### config.mk
export PLATFORM = ihp-sg13g2
export DESIGN_NAME = huffman_decoder_flat
export DESIGN_NICKNAME = d
export VERILOG_FILES = /design/src/rtl/huffman_decoder_pkg.sv /design/src/rtl/huffman_decoder_if.sv /design/src/rtl/huffman_decoder_bit_shifter.sv /design/src/rtl/huffman_decoder.sv /design/src/flat_wrapper.sv
export SDC_FILE = /design/constraint.sdc
export NUM_CORES = 2
export LEC_CHECK = 0
export ABC_AREA = 1
export BUFFER_PORTS_ARGS = -buffer_cell sg13g2_buf_2
export CAP_MARGIN = 30
export CORE_AREA = 35 35 644 647
export DETAILED_ROUTE_END_ITERATION = 10
export DIE_AREA = 0 0 679 682
export GPL_TIMING_DRIVEN = 1
export PLACE_DENSITY = 0.76
export SYNTH_ARGS = -nofsm -noshare
export SYNTH_HDL_FRONTEND = slang
export SYNTH_SLANG_ARGS = --single-unit
### constraint.sdc
create_clock -name clk -period 3.3 [get_ports clk]
set_clock_uncertainty 0.05 [all_clocks]
set_input_delay 0.66 -clock clk [delete_from_list [all_inputs] [get_ports clk]]
set_output_delay 0.66 -clock clk [all_outputs]
set_load 0.02 [all_outputs]
### src/rtl/huffman_decoder_pkg.sv
// Shared definitions for the canonical Huffman decoder.
//   MAXBITS : maximum code length in bits (count-table length port is 4 bits wide)
//   NSYM    : symbol table depth
//   state_t : decoder FSM state encoding
package huff_pkg;

  localparam int unsigned MAXBITS = 15;
  localparam int unsigned NSYM    = 256;

  typedef enum logic [2:0] {
    IDLE,
    FETCH,
    DECODE,
    EMIT,
    FIN,
    ERR
  } state_t;

endpackage

### src/rtl/huffman_decoder_if.sv
// Stream handshakes of the Huffman decoder.
//   in_data/in_valid/in_ready    : compressed 32-bit words, consumed MSB first
//   out_sym/out_valid/out_ready  : decoded symbol bytes
// master = the stream source/sink side, slave = the decoder.
interface huffman_decoder_if;

  logic [31:0] in_data;
  logic        in_valid;
  logic        in_ready;
  logic [7:0]  out_sym;
  logic        out_valid;
  logic        out_ready;

  modport master (
    output in_data, in_valid, out_ready,
    input  in_ready, out_sym, out_valid
  );

  modport slave (
    input  in_data, in_valid, out_ready,
    output in_ready, out_sym, out_valid
  );

endinterface

### src/rtl/huffman_decoder_bit_shifter.sv
// Module huff_bit_shifter: holds the current 32-bit compressed word and
// presents its next unconsumed bit on o_bit.
//   clk, reset   : clock, synchronous active-high reset
//   i_load       : load i_word, bits_left = 32
//   i_shift      : consume one bit (ignored when no bits remain)
//   o_bit        : current MSB
//   o_bits_left  : unconsumed bits in the word (0..32)
module huff_bit_shifter (
  input  logic        clk,
  input  logic        reset,
  input  logic        i_load,
  input  logic        i_shift,
  input  logic [31:0] i_word,
  output logic        o_bit,
  output logic [5:0]  o_bits_left
);

  logic [31:0] r_word;
  logic [5:0]  r_bits_left;

  always_ff @(posedge clk) begin
    if (reset) begin
      r_word      <= '0;
      r_bits_left <= '0;
    end else if (i_load) begin
      r_word      <= i_word;
      r_bits_left <= 6'd32;
    end else if (i_shift && (r_bits_left != 6'd0)) begin
      r_word      <= {r_word[30:0], 1'b0};
      r_bits_left <= r_bits_left - 6'd1;
    end
  end

  assign o_bit       = r_word[31];
  assign o_bits_left = r_bits_left;

endmodule

### src/rtl/huffman_decoder.sv
// Canonical Huffman decoder, one code bit per cycle.
// Tables (count per code length, symbols in canonical order) are written in
// IDLE; start decodes total_syms symbols from a stream of 32-bit words.
//   clk, reset          : clock, synchronous active-high reset
//   cnt_wr/len/val      : count-table write (length 1..MAXBITS)
//   sym_wr/addr/val     : symbol-table write
//   start, total_syms   : begin a decode of total_syms symbols
//   s (slave modport)   : input word stream and output symbol stream
//   busy, done, error   : status; done pulses once after the last symbol
//   sym_count           : symbols emitted (tied to 0 unless HUFFDEC_STATS_EN)
// Optional feature macro: HUFFDEC_STATS_EN
module huffman_decoder #(
  parameter int unsigned MAXBITS = huff_pkg::MAXBITS,
  parameter int unsigned NSYM    = huff_pkg::NSYM
) (
  input  logic              clk,
  input  logic              reset,
  input  logic              cnt_wr,
  input  logic [3:0]        cnt_len,
  input  logic [8:0]        cnt_val,
  input  logic              sym_wr,
  input  logic [7:0]        sym_addr,
  input  logic [7:0]        sym_val,
  input  logic              start,
  input  logic [15:0]       total_syms,
  huffman_decoder_if.slave  s,
  output logic              busy,
  output logic              done,
  output logic              error,
  output logic [15:0]       sym_count
);

  import huff_pkg::*;

  localparam int unsigned AW = (NSYM > 1) ? $clog2(NSYM) : 1;

  state_t      r_state;
  logic [8:0]  r_cnt_tab [0:15];
  logic [7:0]  r_sym_tab [0:NSYM-1];
  logic [15:0] r_code, r_first, r_idx, r_total, r_nsym;
  logic [3:0]  r_len;
  logic        r_in_ready, r_out_valid, r_busy, r_done, r_error;
  logic [7:0]  r_out_sym;

  logic        w_bit;
  logic [5:0]  w_bits_left;
  logic [15:0] w_code, w_cnt, w_off, w_sym_idx, w_nsym_inc;
  logic [3:0]  w_len;
  logic        w_hit, w_in_hs, w_out_hs;
  logic [AW-1:0] w_waddr, w_raddr;

  huff_bit_shifter u_shifter (
    .clk         (clk),
    .reset       (reset),
    .i_load      (w_in_hs),
    .i_shift     (r_state == DECODE),
    .i_word      (s.in_data),
    .o_bit       (w_bit),
    .o_bits_left (w_bits_left)
  );

  // One step of the canonical walk for the bit currently at the shifter MSB.
  assign w_code     = r_code | {15'd0, w_bit};
  assign w_len      = r_len + 4'd1;
  assign w_cnt      = {7'd0, r_cnt_tab[w_len]};
  assign w_off      = w_code - r_first;
  assign w_hit      = (w_off < w_cnt);
  assign w_sym_idx  = r_idx + w_off;
  assign w_raddr    = AW'(w_sym_idx);
  assign w_waddr    = AW'(sym_addr);
  assign w_in_hs    = (r_state == FETCH) && s.in_valid && r_in_ready;
  assign w_out_hs   = (r_state == EMIT) && r_out_valid && s.out_ready;
  assign w_nsym_inc = r_nsym + 16'd1;

  always_ff @(posedge clk) begin
    if (reset) begin
      for (int unsigned i = 0; i < 16; i++) r_cnt_tab[i] <= '0;
    end else if ((r_state == IDLE) && cnt_wr && (cnt_len != 4'd0) &&
                 (32'(cnt_len) <= MAXBITS)) begin
      r_cnt_tab[cnt_len] <= cnt_val;
    end
  end

  always_ff @(posedge clk) begin
    if ((r_state == IDLE) && sym_wr && (32'(sym_addr) < NSYM))
      r_sym_tab[w_waddr] <= sym_val;
  end

  always_ff @(posedge clk) begin
    if (reset) begin
      r_state     <= IDLE;
      r_code      <= '0;
      r_first     <= '0;
      r_idx       <= '0;
      r_len       <= '0;
      r_total     <= '0;
      r_nsym      <= '0;
      r_in_ready  <= 1'b0;
      r_out_valid <= 1'b0;
      r_out_sym   <= '0;
      r_busy      <= 1'b0;
      r_done      <= 1'b0;
      r_error     <= 1'b0;
    end else begin
      r_done <= 1'b0;
      case (r_state)
        IDLE, ERR: begin
          if (start) begin
            r_error <= 1'b0;
            r_total <= total_syms;
            r_code  <= '0;
            r_first <= '0;
            r_idx   <= '0;
            r_len   <= '0;
            r_nsym  <= '0;
            if (total_syms == 16'd0) begin
              r_state <= FIN;
              r_done  <= 1'b1;
            end else begin
              r_state    <= FETCH;
              r_in_ready <= 1'b1;
              r_busy     <= 1'b1;
            end
          end
        end
        FETCH: begin
          if (w_in_hs) begin
            r_in_ready <= 1'b0;
            r_state    <= DECODE;
          end
        end
        DECODE: begin
          if (w_hit) begin
            r_out_sym   <= (32'(w_sym_idx) < NSYM) ? r_sym_tab[w_raddr] : 8'd0;
            r_out_valid <= 1'b1;
            r_state     <= EMIT;
          end else if (32'(w_len) >= MAXBITS) begin
            r_state <= ERR;
            r_error <= 1'b1;
            r_busy  <= 1'b0;
          end else begin
            r_idx   <= r_idx + w_cnt;
            r_first <= (r_first + w_cnt) << 1;
            r_code  <= w_code << 1;
            r_len   <= w_len;
            // Last bit of the word consumed mid-code: the partial code
            // registers carry over into the next word.
            if (w_bits_left == 6'd1) begin
              r_state    <= FETCH;
              r_in_ready <= 1'b1;
            end
          end
        end
        EMIT: begin
          if (w_out_hs) begin
            r_out_valid <= 1'b0;
            r_nsym      <= w_nsym_inc;
            r_code      <= '0;
            r_first     <= '0;
            r_idx       <= '0;
            r_len       <= '0;
            if (w_nsym_inc == r_total) begin
              r_state <= FIN;
              r_done  <= 1'b1;
              r_busy  <= 1'b0;
            end else if (w_bits_left == 6'd0) begin
              r_state    <= FETCH;
              r_in_ready <= 1'b1;
            end else begin
              r_state <= DECODE;
            end
          end
        end
        FIN: begin
          r_state <= IDLE;
          r_busy  <= 1'b0;
        end
        default: r_state <= IDLE;
      endcase
    end
  end

  assign s.in_ready  = r_in_ready;
  assign s.out_valid = r_out_valid;
  assign s.out_sym   = r_out_sym;
  assign busy        = r_busy;
  assign done        = r_done;
  assign error       = r_error;

`ifdef HUFFDEC_STATS_EN
  assign sym_count = r_nsym;
`else
  assign sym_count = '0;
`endif

endmodule

### src/flat_wrapper.sv
// flat-port wrapper written by rule: the top's interface ports become plain ports
module huffman_decoder_flat import huff_pkg::*;
#(
  parameter int unsigned MAXBITS = huff_pkg::MAXBITS,
  parameter int unsigned NSYM    = huff_pkg::NSYM
)
  (clk, reset, cnt_wr, cnt_len, cnt_val, sym_wr, sym_addr, sym_val, start, total_syms, busy, done, error, sym_count, s_in_data, s_in_valid, s_out_ready, s_in_ready, s_out_sym, s_out_valid);
  huffman_decoder_if s_i ();
  input  logic clk;
  input  logic reset;
  input  logic cnt_wr;
  input  logic [3:0] cnt_len;
  input  logic [8:0] cnt_val;
  input  logic sym_wr;
  input  logic [7:0] sym_addr;
  input  logic [7:0] sym_val;
  input  logic start;
  input  logic [15:0] total_syms;
  output logic busy;
  output logic done;
  output logic error;
  output logic [15:0] sym_count;
  input wire logic [$bits(s_i.in_data)-1:0] s_in_data;
  input wire logic [$bits(s_i.in_valid)-1:0] s_in_valid;
  input wire logic [$bits(s_i.out_ready)-1:0] s_out_ready;
  output wire logic [$bits(s_i.in_ready)-1:0] s_in_ready;
  output wire logic [$bits(s_i.out_sym)-1:0] s_out_sym;
  output wire logic [$bits(s_i.out_valid)-1:0] s_out_valid;
  assign s_i.in_data = s_in_data;
  assign s_i.in_valid = s_in_valid;
  assign s_i.out_ready = s_out_ready;
  assign s_in_ready = s_i.in_ready;
  assign s_out_sym = s_i.out_sym;
  assign s_out_valid = s_i.out_valid;
  huffman_decoder #(.MAXBITS(MAXBITS), .NSYM(NSYM)) u_core (.clk(clk), .reset(reset), .cnt_wr(cnt_wr), .cnt_len(cnt_len), .cnt_val(cnt_val), .sym_wr(sym_wr), .sym_addr(sym_addr), .sym_val(sym_val), .start(start), .total_syms(total_syms), .s(s_i), .busy(busy), .done(done), .error(error), .sym_count(sym_count));
endmodule
==> summary.txt <==
WORST SETUP PATH
------------------------------------------------------------------------------
Arrival @ worst endpoint                                               3430 ps
Sort of element at the end of the critical path                      flip-flop
Worst EP required                                                      3590 ps
CP Max Fanout                                                                7
Setup Crit Path Kind                                              flip-flop to flip-flop
Crit start category                                                  flip-flop
Critical R2R Launch                                               u_core.r_first[2]
Origin of the worst setup path                                    u_core.r_first[2]

DIE
------------------------------------------------------------------------------
Total number of tap cells                                                    0
Die Ht                                                                  682 um
Initial core utilization                                                0.5672
Full die area                                                     463,100 sq um
Core area                                                         370,400 sq um
Number of top-level design ports                                           113
Die Wd                                                                  679 um
Row count                                                                  161

CLOCK TREE
------------------------------------------------------------------------------
Max clock buf depth                                                          4
Clock network latency to the later pin of the worst-skew pair           460 ps
Clock Pin Slew Worst Setup and Hold Paths                                30 ps
Total clock sinks                                                        2,319
TritonCTS Buffers                                                          372
CTS Hold Bufs                                                                0
CTS tree                                                                  done
CTS Root Buffer Type                                                    buf_16
CTS HTree Levels                                                             6

DRT
------------------------------------------------------------------------------
Routed len/inst                                                       26.90 um
Count of vias placed by the detailed router                             98,670
DRT antenna net count                                                        0
Vias per cell                                                            5.858
Wirelength, routed                                                  453,000 um
Drt first pass iters                                                         5
DR iter-0 viols                                                          5,818
Drc violations                                                               0

GRT
------------------------------------------------------------------------------
Overall fraction of global-route tracks in use                          0.1207
Pin count of the biggest net entering global routing                        17
Global route total overflow                                                  0
Via count of the first global-routing pass                              96,290
First-pass GRT wire length                                          677,800 um
Initial antenna violation count                                             13

YOSYS
------------------------------------------------------------------------------
Average instance area after synthesis                              15.47 sq um
Synth cell types                                                            37
Synthesized flop and latch total                                         2,319
Sequential area share after synthesis                                   0.5407
Cell area after technology mapping                                210,100 sq um
Library cell with the largest summed area after synthesis             dfrbpq_1
Proportion of netlist area held by the largest area contributor         0.5407
Leading post-synthesis cells by cell area                         dfrbpq_1 (54%), o21ai_1 (13%), nand2_1 (10%)
Warning count from the yosys run                                             1
Synthesized netlist cell count                                          13,580

PLACEMENT
------------------------------------------------------------------------------
HPWL Detailed                                                       345,800 um
Number of buffers inserted by port buffering                                96
Final RePlAce weighted congestion                                       0.4998

HOLD PATH
------------------------------------------------------------------------------
Hold Crit Start                                                   u_core.r_sym_tab[251][4]
Class of the tightest hold or removal check                       flip-flop to flip-flop

POWER
------------------------------------------------------------------------------
Pwr Density                                                       355.5 nW/um^2
PnR Total Power                                                       88.85 mW
Highest ir drop seen on vdd                                           22.82 mV
Leakage Power                                                          8949 nW

CELLS AND AREA
------------------------------------------------------------------------------
Commonest cells after routing, fill and taps aside                o21ai_1 (2,963), nand2_1 (2,917), tiehi (2,319), dfrbpq_1 (2,315), buf_1 (1,624)
Core utilization of the finished layout                                 0.6747
Final Net Count                                                         16,890
P&R area growth vs syn                                                  18.95%
Share of cells above drive strength 1                                  0.04889
Most common cell after layout, fill and taps aside                     o21ai_1
Fillers                                                                 17,850

STATUS
------------------------------------------------------------------------------
Violated checks                                                   max-fanout violations
Result of the run                                                 complete, but fails checks

STA
------------------------------------------------------------------------------
Setup repair after global routing missed its margin                        yes
Slew Limit Headroom                                                     0.6339
Final worst-path cycle share                                            0.9493
F_max                                                               0.3192 GHz
Number of hold violations in the final report                                0
Pins over their fanout limit                                                 2
Final min period                                                       3133 ps
Pins Over Slew Limit                                                         0
Least-Margin Pin Slew                                                 917.9 ps
Hold slack                                                            233.0 ps
Final setup violation count                                                  0

FLOW RUN
------------------------------------------------------------------------------
Maxcap violations                                                            0

==> flip-flops by register name, summed over array words and instances, names as in the netlist <==
register / count
u_core.busy: 1
u_core.done: 1
u_core.error: 1
u_core.r_cnt_tab: 135
u_core.r_code: 15
u_core.r_first: 15
u_core.r_idx: 16
u_core.r_len: 4
u_core.r_nsym: 16
u_core.r_state: 3
u_core.r_sym_tab: 2048
u_core.r_total: 16
u_core.s.in_ready: 1
u_core.s.out_sym: 8
u_core.s.out_valid: 1
u_core.u_shifter.o_bits_left: 6
u_core.u_shifter.r_word: 32
==> Yosys cell counts (all sizes together) <==
master / n
a21o: 2
a21oi: 1203
a221oi: 4
a22oi: 65
and2: 81
and3: 3
and4: 1
buf: 1450
dfrbpq: 2319
inv: 172
mux2: 256
nand2: 2950
nand2b: 409
nand3: 150
nand3b: 8
nand4: 8
nor2: 452
nor2b: 920
nor3: 79
nor4: 11
o21ai: 2963
or2: 8
tiehi: 1
tielo: 1
xnor2: 49
xor2: 13
==> per-layer routing <==
metal,track usage,wire length (um),vias to the layer above
Metal1,-,-,50860
Metal2,0.2825,224000,44950
Metal3,0.2035,207600,2791
Metal4,0.003451,20560,64
Metal5,0.0002449,816,-
==> cell type report <==
class	instances	area (sq um)	share of cell area
antenna	9	48.99	0.0001960
clock buffer	402	18230	0.07296
tie	2335	16950	0.06781
sequential	2319	113600	0.4546
multi-input combinational	9635	84380	0.3376
inverter	172	961.6	0.003848
timing repair buffer	1969	15720	0.06290
clock inverter	2	12.70	0.00005082
==> path summary, 6_finish.rpt <==
kind,to,slack [ps],depth (start not counted)
setup / recovery,u_core.s.out_sym[1],170,21
hold / removal,u_core.r_sym_tab[251][4],230,2
setup reg to reg,u_core.s.out_sym[1],170,21
hold reg to reg,u_core.r_sym_tab[251][4],230,2
==> worst max-delay path: stages (launching register included) <==
cell and delay, ps:
dfrbpq_2 220, xnor2_1 130, xnor2_1 170, nand2_1 100, nor2b_1 100, xnor2_1 200, buf_8 140, buf_8 120
buf_4 140, buf_2 130, buf_1 160, o21ai_1 120, and2_1 90, o21ai_1 420, buf_1 170, o21ai_1 50
nand2b_1 90, nand3_1 50, a21oi_1 100, or2_1 120, nand3_1 50, a21oi_1 70
==> per-stage QoR <==
step | cells | setup TNS [ps] | setup slack, ps | instance area [sq um]
CTS | 16830 | 0 | 31.52 | 249600
detailed placement | 16430 | 0 | 88.83 | 231400
floorplan | 15910 | 0 | 915.2 | 227000
finish | 16840 | 0 | 167.2 | 249900
global placement | 16430 | 0 | 62.18 | 231400
global route | 16840 | -186.0 | -59.79 | 249900
==> logic make-up (layout without fill, tap and decap cells) <==
kind of cell	Yosys count	count (layout)	synth area share
AND/OR/NAND/NOR	5080	5080	0.1912
buffers and inverters	1622	2545	0.05789
multiplexers	256	256	0.02211
flip-flops	2319	2319	0.5407
XOR/XNOR	62	62	0.004283
AO/OA/AOI/OAI	4237	4237	0.1837
other	2	2344	0.00006909
==> report_power, final <==
| group | switching (mW) | total [mW] | internal, mW |
|---|---|---|---|
| Clock | 8.84 | 26.6 | 17.7 |
| Sequential | 0.713 | 41.5 | 40.8 |
| Combinational | 13.9 | 20.8 | 6.87 |
==> repair_timing <==
action,4_1_cts,5_1_grt
setup buffers,0,3
endpoints found under the setup margin,0,12
gates resized for setup,0,72
Note: power is estimated with default switching activity, not from simulation.
